--- src/rtl/sp_fifo_ptr_ctl_if.sv ---
// Bundle of producer, consumer and bank-controller signals around the FIFO
// pointer controller. The slave side is the controller; the master side is
// everything around it (producer, consumer and the two-bank RAM controller).
`ifndef WIDTH
`define WIDTH 4
`endif

interface sp_fifo_ptr_ctl_if #(
  parameter int WIDTH = `WIDTH
);
  // producer side
  logic              push;
  logic [31:0]       din;
  logic              full;
  // consumer side
  logic              pop;
  logic              empty;
  logic [WIDTH:0]    count;
  logic [31:0]       dout;
  logic              dout_valid;
  // bank controller side (strobes are active-high despite their names)
  logic              WE_N;
  logic              RE_N;
  logic [WIDTH-1:0]  W_ADR;
  logic [WIDTH-1:0]  R_ADR;
  logic [31:0]       DI;
  logic [31:0]       DO_0;
  logic [31:0]       DO_1;

  modport master (
    output push, din, pop, DO_0, DO_1,
    input  full, empty, count, dout, dout_valid,
    input  WE_N, RE_N, W_ADR, R_ADR, DI
  );

  modport slave (
    input  push, din, pop, DO_0, DO_1,
    output full, empty, count, dout, dout_valid,
    output WE_N, RE_N, W_ADR, R_ADR, DI
  );
endinterface

--- src/rtl/sp_fifo_ptr_ctl.sv ---
// Pointer controller for a FIFO stored in a two-bank RAM (address LSB picks
// the bank). Writes and reads are issued combinationally in the request
// cycle; read data comes back from the banks one cycle later. Emptiness is
// judged against a one-cycle-delayed write pointer so a word is never read
// before a deferred same-bank write has landed in the RAM.
`ifndef WIDTH
`define WIDTH 4
`endif

module sp_fifo_ptr_ctl #(
  parameter int WIDTH = `WIDTH
) (
  input logic              clk,
  input logic              rst,
  sp_fifo_ptr_ctl_if.slave bus
);

  localparam int PW = WIDTH + 1;
  localparam logic [PW-1:0] DEPTH = {1'b1, {WIDTH{1'b0}}};

  // Pointers carry an extra wrap bit so full and empty stay distinguishable.
  logic [PW-1:0] wr_ptr;
  logic [PW-1:0] rd_ptr;
  logic [PW-1:0] wr_ptr_c;
  logic [PW-1:0] occ;
  logic          full_i;
  logic          empty_i;
  logic          push_ok;
  logic          pop_ok;
  logic          rd_bank;
  logic          rd_vld;

  // Flags, acceptance and the combinational bank-controller strobes.
  always_comb begin
    // NOTE: every signal written here is assigned unconditionally, so no
    // path through the block leaves a value held and no latch is inferred.
    occ     = wr_ptr - rd_ptr;
    full_i  = (occ == DEPTH);
    empty_i = (wr_ptr_c == rd_ptr);
    // Requests are ignored while reset is asserted; flags come from
    // pre-edge state, so a simultaneous pop never unblocks a push.
    push_ok = rst & bus.push & ~full_i;
    pop_ok  = rst & bus.pop  & ~empty_i;

    bus.full       = full_i;
    bus.empty      = empty_i;
    bus.count      = occ;
    bus.WE_N       = push_ok;
    bus.RE_N       = pop_ok;
    bus.W_ADR      = wr_ptr[WIDTH-1:0];
    bus.R_ADR      = rd_ptr[WIDTH-1:0];
    bus.DI         = bus.din;
    bus.dout_valid = rd_vld;
    bus.dout       = rd_bank ? bus.DO_1 : bus.DO_0;
  end

  // Pointer advance, delayed write-pointer copy and read-return tracking.
  always_ff @(posedge clk) begin
    // NOTE: reset is sampled on the clock edge here (synchronous), and all
    // state uses non-blocking assignment so every register sees pre-edge values.
    if (!rst) begin
      wr_ptr   <= '0;
      rd_ptr   <= '0;
      wr_ptr_c <= '0;
      rd_bank  <= 1'b0;
      rd_vld   <= 1'b0;
    end else begin
      if (push_ok) wr_ptr <= wr_ptr + PW'(1);
      if (pop_ok)  rd_ptr <= rd_ptr + PW'(1);
      wr_ptr_c <= wr_ptr;
      rd_vld   <= pop_ok;
      if (pop_ok) rd_bank <= rd_ptr[0];
    end
  end

endmodule
--- src/flat_wrapper.sv ---
// flat-port wrapper written by rule: the top's interface ports become plain ports
module sp_fifo_ptr_ctl_flat 
#(
  parameter int WIDTH = `WIDTH
)
  (clk, rst, bus_push, bus_din, bus_pop, bus_DO_0, bus_DO_1, bus_full, bus_empty, bus_count, bus_dout, bus_dout_valid, bus_WE_N, bus_RE_N, bus_W_ADR, bus_R_ADR, bus_DI);
  sp_fifo_ptr_ctl_if #(.WIDTH(WIDTH)) bus_i ();
  input logic clk;
  input logic rst;
  input wire logic [$bits(bus_i.push)-1:0] bus_push;
  input wire logic [$bits(bus_i.din)-1:0] bus_din;
  input wire logic [$bits(bus_i.pop)-1:0] bus_pop;
  input wire logic [$bits(bus_i.DO_0)-1:0] bus_DO_0;
  input wire logic [$bits(bus_i.DO_1)-1:0] bus_DO_1;
  output wire logic [$bits(bus_i.full)-1:0] bus_full;
  output wire logic [$bits(bus_i.empty)-1:0] bus_empty;
  output wire logic [$bits(bus_i.count)-1:0] bus_count;
  output wire logic [$bits(bus_i.dout)-1:0] bus_dout;
  output wire logic [$bits(bus_i.dout_valid)-1:0] bus_dout_valid;
  output wire logic [$bits(bus_i.WE_N)-1:0] bus_WE_N;
  output wire logic [$bits(bus_i.RE_N)-1:0] bus_RE_N;
  output wire logic [$bits(bus_i.W_ADR)-1:0] bus_W_ADR;
  output wire logic [$bits(bus_i.R_ADR)-1:0] bus_R_ADR;
  output wire logic [$bits(bus_i.DI)-1:0] bus_DI;
  assign bus_i.push = bus_push;
  assign bus_i.din = bus_din;
  assign bus_i.pop = bus_pop;
  assign bus_i.DO_0 = bus_DO_0;
  assign bus_i.DO_1 = bus_DO_1;
  assign bus_full = bus_i.full;
  assign bus_empty = bus_i.empty;
  assign bus_count = bus_i.count;
  assign bus_dout = bus_i.dout;
  assign bus_dout_valid = bus_i.dout_valid;
  assign bus_WE_N = bus_i.WE_N;
  assign bus_RE_N = bus_i.RE_N;
  assign bus_W_ADR = bus_i.W_ADR;
  assign bus_R_ADR = bus_i.R_ADR;
  assign bus_DI = bus_i.DI;
  sp_fifo_ptr_ctl #(.WIDTH(WIDTH)) u_core (.clk(clk), .rst(rst), .bus(bus_i));
endmodule
--- config.mk ---
export PLATFORM = asap7
export DESIGN_NAME = sp_fifo_ptr_ctl_flat
export DESIGN_NICKNAME = d
export VERILOG_FILES = /design/src/rtl/sp_fifo_ptr_ctl_if.sv /design/src/rtl/sp_fifo_ptr_ctl.sv /design/src/flat_wrapper.sv
export SDC_FILE = /design/constraint.sdc
export NUM_CORES = 1
export LEC_CHECK = 0
export BUFFER_PORTS_ARGS = -buffer_cell BUFx2_ASAP7_75t_R
export CORE_MARGIN = 3
export CORE_UTILIZATION = 35
export CORNER = TC
export CTS_CLUSTER_SIZE = 25
export DETAILED_ROUTE_END_ITERATION = 6
export PLACE_DENSITY_LB_ADDON = 0.3
export RECOVER_POWER = 50
export SYNTH_ARGS = -nofsm -noshare
export SYNTH_HDL_FRONTEND = slang
export SYNTH_SLANG_ARGS = --single-unit
--- constraint.sdc ---
# times in ps, capacitances in fF
create_clock -name clk -period 350 [get_ports clk]
set_clock_uncertainty 10 [all_clocks]
set_input_delay 35 -clock clk [delete_from_list [all_inputs] [get_ports clk]]
set_output_delay 35 -clock clk [all_outputs]
set_load 1 [all_outputs]
==> metrics, run 1 <==
final instance area 32.5 um^2; area of the core 64.3 um^2; synth warn 1; layout net count roughly 400; Worst R2R Path Depth 12; Final Max Tran Viols 0; Iter 0 DRT Violations 49; H-tree depth 1; share of post-route cells with drive strength above 1 69.7%; drt wl/cell 2.40 um; routed wl M4 146 um; io pins between 150 and 200; routed length on M2 roughly 280 um; via count 2165; total grt overflow 0; Worst-Margin Slew between 200 and 250 ps; MaxCap Viol Count 0; Overall Power approximately 160 uW; Pwr Density 4830 nW/um^2; Avg Cell Area, Syn 0.111 um^2; CTS max path bufs 2; Die Span X 14.2 um; Final Worst Setup Slack -39.4 ps; Die Height 14.2 um; Slowest cell on crit path DFFHQNx1; WP depth 10; Post-Route WL 870 um; Critical Path AT 344 ps; routed wl M3 281 um; vias in the first global route about 2000; Worst Path Buf+Inv 2; Synth Flop Type DFFHQNx1; commonest non-fill, non-tap cell in the layout BUFx2; Slew HR a little over a third; CP peak stage delay between 60 and 70 ps; setup TNS -88.0 ps; fmax 2.57 GHz; clk slew on worst S/H paths 30 ps; first-pass GRT wire length 1.18 mm; Yosys reg bits 17; Max FO, Critical Path 3; Final GP Congestion 0.519; TritonCTS clock tree done; leakage power 32.5 nW; Post-synth ARST share 0%; synthesized area 23.8 um^2; hold path depth 3; root buf cell BUFx2; drc violations 0; RSZ-0062 raised after global routing true; Post-Syn Nets between 300 and 400; worst hold margin 10.1 ps; Worst R2R Setup Slack -6 ps; failing checks setup timing; CTS Buf Count 3; Pre-antenna DRT Iters 4; area grow syn2layout 36.5%; initial core utilization 37.0%; count of cell types in the netlist 35; die area 203 um^2; post-place setup slack -3.23 ps; part of the cycle the worst path needs 111%; final setup vio count 5; largest net degree at the start of global routing 34; Hold Vio Cnt, Final 0; Cells after Synth approximately 220; port bufs 117; worst hold path class in -> reg; post-synthesis sequential area ratio 20.8%; status finished with violations; CP cell instances INVx3 -> AND2x4 -> FAx1 -> XNOR2x1 -> XNOR2x2 -> NOR3x1 -> AND3x4 -> AO21x2 -> NOR2x1 -> BUFx3; critical path data required time 305 ps; maximum vdd drop about 0.0013 V; Critical Path Sink Type output port; most frequent cells in the layout BUFx2, AND2x2, AO21x1; Routed Antenna Nets 0; GRT Util Overall 4.73%; CP delay by family, top XOR/XNOR gates; ant diodes 0; dpl cell area 31.3 um^2; insertion delay to the later sink of the worst-skew pair 44 ps; Worst Setup Path Type reg -> out; Tmin final 389 ps; Num Clock Sinks 17; vias per inst ~6.0; row cnt 29; CP Launch Type flip-flop; dpl hpwl 763 um
[layout make-up]
class                           instances  area [um^2]
Inverter                               14        0.714
Fill cell                             347         31.8
Multi-Input combinational cell        134         14.6
Sequential cell                        17         4.96
Clock buffer                            4        0.292
Timing Repair Buffer                  135         10.3
Tap cell                               58         1.69
[timing repair]
action,in CTS,in global routing
endpoints found under the setup margin,2,5
endpoints found under the hold margin,1,0
pin swaps,6,3
hold buffers,1,0
setup buffers,2,3
gates resized for setup,4,5
[cells in the mapped netlist (3+ instances only)]
master | number | area share, %
NOR2x1 | 3 | 1.1
XNOR2x1 | 3 | 2.2
AND3x1 | 8 | 2.9
XOR2x2 | 7 | 4.7
DFFHQNx1 | 17 | 21
INVx1 | 9 | 1.7
OAI21x1 | 4 | 2.0
BUFx2 | 47 | 14
XNOR2x2 | 5 | 3.4
AO21x1 | 37 | 14
INVx2 | 3 | 0.74
AND2x2 | 42 | 15
NAND2x1 | 3 | 1.1
[final timing paths]
path,from,end
worst max-delay path,u_core.rd_ptr[0],bus_WE_N
worst min-delay path,bus_pop,u_core.bus.dout_valid
worst max register to register,u_core.rd_ptr[0],u_core.wr_ptr[1]
worst min register to register,u_core.wr_ptr[4],u_core.wr_ptr_c[4]
[sequential cells by signal (all words and copies together), names as in the netlist]
signal,cells
u_core.wr_ptr_c,5
u_core.rd_ptr,5
u_core.wr_ptr,5
u_core.bus.dout_valid,1
u_core.rd_bank,1
[routing by layer]
layer,part of all wire (%),vias up,track usage [%]
M7,0,-,0
M6,1.6,8,0.760
M5,17,28,4.04
M4,17,112,3.12
M3,32,185,7.13
M2,32,1008,9.03
M1,-,824,-
[worst reg2reg max path: cells and delay by family, from the launching register on]
| kind | cells | stage delay, ps |
|---|---|---|
| xor+xnor | 1 | 45 |
| compound gates | 4 | 98 |
| simple gates | 1 | 25 |
| buf+inv | 6 | 105 |
| flops | 1 | 65 |
[metrics by stage]
stage          utilization, %  std cells
2_1_floorplan               -        215
3_3_place_gp             48.8        352
5_1_grt                  50.5        362
3_5_place_dp             48.8        352
4_1_cts                  49.8        359
6_report                 50.5        362
[cells by family (layout without fill, tap and decap cells)]
| group | Yosys count | in the layout | share of synthesized area, % |
|---|---|---|---|
| xor gates and xnor gates | 16 | 16 | 11.0 |
| and+or+nand+nor | 68 | 68 | 28.3 |
| AOI/OAI and AO/OA | 48 | 48 | 19.4 |
| DFF | 17 | 17 | 20.8 |
| adders and majority gates | 2 | 2 | 1.41 |
| buffers and inverters | 64 | 153 | 19.1 |
[power by group]
group / leakage [nW] / internal [mW] / switching (mW)
Sequential: 3.74 / 0.0599 / 0.00136
Combinational: 28.5 / 0.0419 / 0.0243
Clock: 0.273 / 0.0117 / 0.0178
Note: power is estimated with default switching activity, not from simulation.
==> run 2, diff against run 1 <==
==> constraint.sdc (replaced) <==
# times in ps, capacitances in fF
create_clock -name clk -period 320 [get_ports clk]
set_clock_uncertainty 10 [all_clocks]
set_input_delay 32 -clock clk [delete_from_list [all_inputs] [get_ports clk]]
set_output_delay 32 -clock clk [all_outputs]
set_load 1 [all_outputs]
==> metrics, run 2 (same netlist as run 1, synthesis figures left out) <==
Final GP Congestion 0.525; drt wl/cell 2.46 um; final core occ between 50% and 60%; layout net count between 400 and 500; insertion delay to the later sink of the worst-skew pair around 45 ps; Max FO, Critical Path 3; Final Max Tran Viols 0; CP peak stage delay about 65 ps; root buf cell BUFx2; first-pass GRT wire length around 1.2 mm; most frequent cells in the layout BUFx2, AND2x2, AO21x1; Hold Vio Cnt, Final 0; Die Height 14.2 um; row cnt 29; routed wl M4 161 um; H-tree depth 1; Num Clock Sinks 17; io pins roughly 180; Final Worst Setup Slack -67.5 ps; GRT Util Overall 4.91%; via count 2130; dpl hpwl 798 um; biggest regs u_core.rd_ptr: 5 flops, u_core.wr_ptr: 5 flops, u_core.wr_ptr_c: 5 flops; CP Launch Type flip-flop; Die Span X about 14 um; Tmin final 388 ps; Critical Path AT between 300 and 400 ps; die area 203 um^2; area of the core 64.3 um^2; dpl cell area 31.8 um^2; post-place setup slack -27.9 ps; share of post-route cells with drive strength above 1 70.7%; ant diodes 0; Layout Cells excl Fill approximately 370; CP delay by family, top XOR/XNOR gates; Worst-Margin Slew ~95 ps; Critical Path Sink Type output port; part of the cycle the worst path needs 121%; vias in the first global route 2036; routed wl M3 314 um; worst hold start bus_pop; drc violations 0; port bufs 117; CTS Buf Count 3; Worst Setup Path Type reg -> out; maximum vdd drop 0.00170 V; total grt overflow 0; CTS max path bufs 2; TritonCTS clock tree done; Overall Power roughly 180 uW; CP cell instances INVx3 -> AND2x4 -> FAx1 -> XNOR2x1 -> XNOR2x2 -> NOR3x1 -> AND3x4 -> AO21x2 -> NOR2x1 -> BUFx3; critical path data required time between 200 and 300 ps; final instance area 32.9 um^2; MaxCap Viol Count 0; failing checks setup timing; area grow syn2layout 38.3%; worst hold path class in -> reg; Worst Path Buf+Inv 2; vias per inst 5.84; initial core utilization ~37%; Slew HR between 70% and 80%; Iter 0 DRT Violations 9; commonest non-fill, non-tap cell in the layout BUFx2; largest net degree at the start of global routing 33; leakage power 33.4 nW; clk slew on worst S/H paths 31 ps; reg2reg start u_core.rd_ptr[0]; status finished with violations; Post-Route WL 899 um; Pwr Density 5560 nW/um^2; RSZ-0062 raised after global routing true; routed length on M2 approximately 270 um; CP startpoint u_core.rd_ptr[0]; fmax 2.58 GHz; post-placement cell count 357; Routed Antenna Nets 0; Slowest cell on crit path DFFHQNx1; Pre-antenna DRT Iters 2; final setup vio count 10; FILL cells between 300 and 400
## run 2: changes by cell type in the layout (fill, tap and decap cells not counted)
| cell | before | now |
|---|---|---|
| BUFx10 | 0 | 1 |
| AND3x1 | 7 | 6 |
| AND3x2 | 0 | 1 |
| INVx2 | 2 | 3 |
| AND2x4 | 4 | 3 |
| BUFx3 | 19 | 21 |
| INVx1 | 10 | 9 |
| AND2x2 | 40 | 41 |
| BUFx2 | 118 | 117 |
| BUFx6f | 2 | 3 |
## run 2: power breakdown
part / total (mW) / internal (mW) / switching (mW)
clock network: 0.0428 / 0.0227 / 0.0200
registers: 0.0670 / 0.0655 / 0.00154
logic: 0.0731 / 0.0462 / 0.0268
## run 2: worst paths after layout
path                                               to  slack (ps)  cells after the start
worst max-delay path                         bus_WE_N         -68                     10
worst min-delay path            u_core.bus.dout_valid           8                      3
worst max register to register       u_core.wr_ptr[4]         -38                     12
worst min register to register     u_core.wr_ptr_c[4]          56                      1
## run 2: cell type report
class,instances,area (um^2),area share [%]
tap,58,1.69,5.14
sequential,17,4.96,15.1
clock buffer,4,0.423,1.28
timing repair buffer,138,10.6,32.2
inverter,14,0.729,2.22
multi-input combinational,134,14.5,44.1
## run 2: what timing repair did
action | 4_1_cts | 5_1_grt
endpoints found under the hold margin | 1 | 0
setup buffers | 4 | 2
pin swaps | 11 | 2
setup endpoints to repair | 11 | 10
gates resized for setup | 8 | 1
hold buffers | 1 | 0
## run 2: layer usage
layer  vias up  part of all wire, %  GRT usage (%)
M5          28                   15           3.46
M3         167                   35           8.25
M7           -                    0              0
M6           2                  2.2           1.15
M1         832                    -              -
M4         104                   18           3.85
M2         997                   30           8.31
## run 2: through the flow
step | TNS, ps | hold WS, ps
floorplan | -331 | 23.9
global placement | -105 | 43.9
detailed placement | -120 | 44.1
CTS | -313 | 7.10
global route | -407 | 6.94
finish | -307 | 8.24
## run 2: worst min-delay path, cell delays in order
cell    delay, ps
BUFx2          15
BUFx2          18
AND3x1         15
==> run 3, diff against run 2 <==
--- a/config.mk
+++ b/config.mk
@@ -5,12 +5,12 @@
 export SDC_FILE = /design/constraint.sdc
 export NUM_CORES = 1
 export LEC_CHECK = 0
-export BUFFER_PORTS_ARGS = -buffer_cell BUFx2_ASAP7_75t_R
 export CORE_MARGIN = 3
-export CORE_UTILIZATION = 35
+export CORE_UTILIZATION = 45
 export CORNER = TC
 export CTS_CLUSTER_SIZE = 25
 export DETAILED_ROUTE_END_ITERATION = 6
+export DONT_BUFFER_PORTS = 1
 export PLACE_DENSITY_LB_ADDON = 0.3
 export RECOVER_POWER = 50
 export SYNTH_ARGS = -nofsm -noshare
==> metrics, run 3 (same netlist as run 1, synthesis figures left out) <==
status finished with violations; failing checks setup timing; Critical Path Sink Type output port; vias per inst approximately 6.8; total grt overflow 0; largest net degree at the start of global routing 34; root buf cell BUFx2; Worst Setup Path Type reg -> out; Post-Route WL 804 um; clk slew on worst S/H paths 31 ps; most used cell, CP AND2x4; dpl cell area 22.8 um^2; io pins 182; Layout Cells excl Fill 243; CP Launch Type flip-flop; CTS Buf Count 3; routed wl M4 189 um; TritonCTS clock tree done; insertion delay to the later sink of the worst-skew pair 45 ps; CP cell instances INVx3 -> AND2x4 -> FAx1 -> XNOR2x1 -> XNOR2x2 -> NOR3x1 -> AND3x4 -> BUFx3 -> AND2x4; Die Span X 13.3 um; Tmin final between 300 and 400 ps; part of the cycle the worst path needs 115%; Final Worst Setup Slack -48.9 ps; layout net count 293; Max FO, Critical Path 3; Hold Vio Cnt, Final 0; drt wl/cell 3.31 um; final instance area 24.0 um^2; H-tree depth 1; critical path data required time 278 ps; setup TNS -246 ps; first-pass GRT wire length ~1.1 mm; Worst-Margin Slew 194 ps; Worst Path Buf+Inv 2; area of the core 50.8 um^2; Overall Power 146 uW; vias in the first global route about 1600; GRT Util Overall 5.26%; CTS max path bufs 2; CP startpoint u_core.rd_ptr[0]; Worst R2R Path Depth 11; post-placement cell count between 200 and 250; via count 1652; maximum vdd drop between 0.001 and 0.0015 V; leakage power between 20 and 25 nW; Routed Antenna Nets 0; share of post-route cells with drive strength above 1 51.8%; Final Max Tran Viols 0; Pre-antenna DRT Iters 4; row cnt 26; Final GP Congestion 0.524; R2R Path End u_core.wr_ptr[3]; WP depth 9; final setup vio count 8; routed length on M2 197 um; biggest regs u_core.rd_ptr: 5 flops, u_core.wr_ptr: 5 flops, u_core.wr_ptr_c: 5 flops; initial core utilization 46.8%; Die Height approximately 13 um; area grow syn2layout 0.917%; ant diodes 0; MaxCap Viol Count 0; Pwr Density 6060 nW/um^2; Worst R2R Setup Slack -37 ps; Slew HR 39.5%; Critical Path AT 327 ps; dpl hpwl 712 um; fmax 2.71 GHz; port bufs 0; post-place setup slack -24.8 ps; CP peak stage delay 65 ps; drc violations 0; CP delay by family, top simple AND/OR/NAND/NOR gates; Iter 0 DRT Violations just over 50; worst hold path class in -> reg; Num Clock Sinks 17; RSZ-0062 raised after global routing true; die area around 180 um^2; Slowest cell on crit path DFFHQNx1; commonest non-fill, non-tap cell in the layout AND2x2; routed wl M3 252 um; reg2reg start u_core.rd_ptr[0]; most frequent cells in the layout AND2x2, AO21x1, BUFx3; Top Layer Used M6; Worst setup endpoint bus_full
run 3: changes by cell type in the layout (fill, tap and decap cells not counted):
cell,previous run,this run
AND3x4,1,2
BUFx10,1,0
BUFx2,117,8
INVx2,3,1
BUFx6f,3,0
AND3x2,1,0
AND2x4,3,4
AND2x2,41,40
BUFx3,21,18
INVx1,9,11
run 3: tightest hold or removal path: stages:
cell and delay (ps):
BUFx2 15, AND3x1 14, BUFx2 17
run 3: worst min-delay path by stage:
stage                     slack [ps]                    end    start  cells after the start
final                              6  u_core.bus.dout_valid  bus_pop                      3
after global routing               4  u_core.bus.dout_valid  bus_pop                      3
after CTS                          5  u_core.bus.dout_valid  bus_pop                      3
after detailed placement          25  u_core.bus.dout_valid  bus_pop                      1
after global placement            25  u_core.bus.dout_valid  bus_pop                      1
after floorplan                   24  u_core.bus.dout_valid      rst                      1
run 3: what timing repair did:
item | 4_1_cts | 5_1_grt
endpoints found under the hold margin | 15 | 0
hold buffers | 3 | 0
setup buffers | 1 | 4
pin swaps | 9 | 6
setup endpoints to repair | 9 | 9
resized for setup | 4 | 1
run 3: stage by stage:
stage | hold WS, ps | util (%)
3_3_place_gp | 25.2 | 44.9
3_5_place_dp | 25.3 | 44.9
5_1_grt | 3.72 | 47.3
4_1_cts | 5.21 | 46.5
6_report | 5.89 | 47.3
2_1_floorplan | 23.9 | -
run 3: cell type report:
cell class	instances	area, um^2
clock buffer	4	0.292
fill	264	26.8
inverter	14	0.700
multi-input combinational	134	14.7
sequential	17	4.96
tap	52	1.52
timing repair buffer	22	1.87
run 3: metal layers:
layer,GRT usage [%],vias up
M7,0,-
M2,7.36,751
M5,5.91,22
M3,7.30,166
M6,0.515,0
M1,-,599
M4,6.17,114
run 3: where the power goes:
group | switching [mW] | internal [mW] | total, mW
clock | 0.0198 | 0.0128 | 0.0326
sequential | 0.00145 | 0.0655 | 0.0669
combinational | 0.0206 | 0.0255 | 0.0461
total | 0.0418 | 0.104 | 0.146
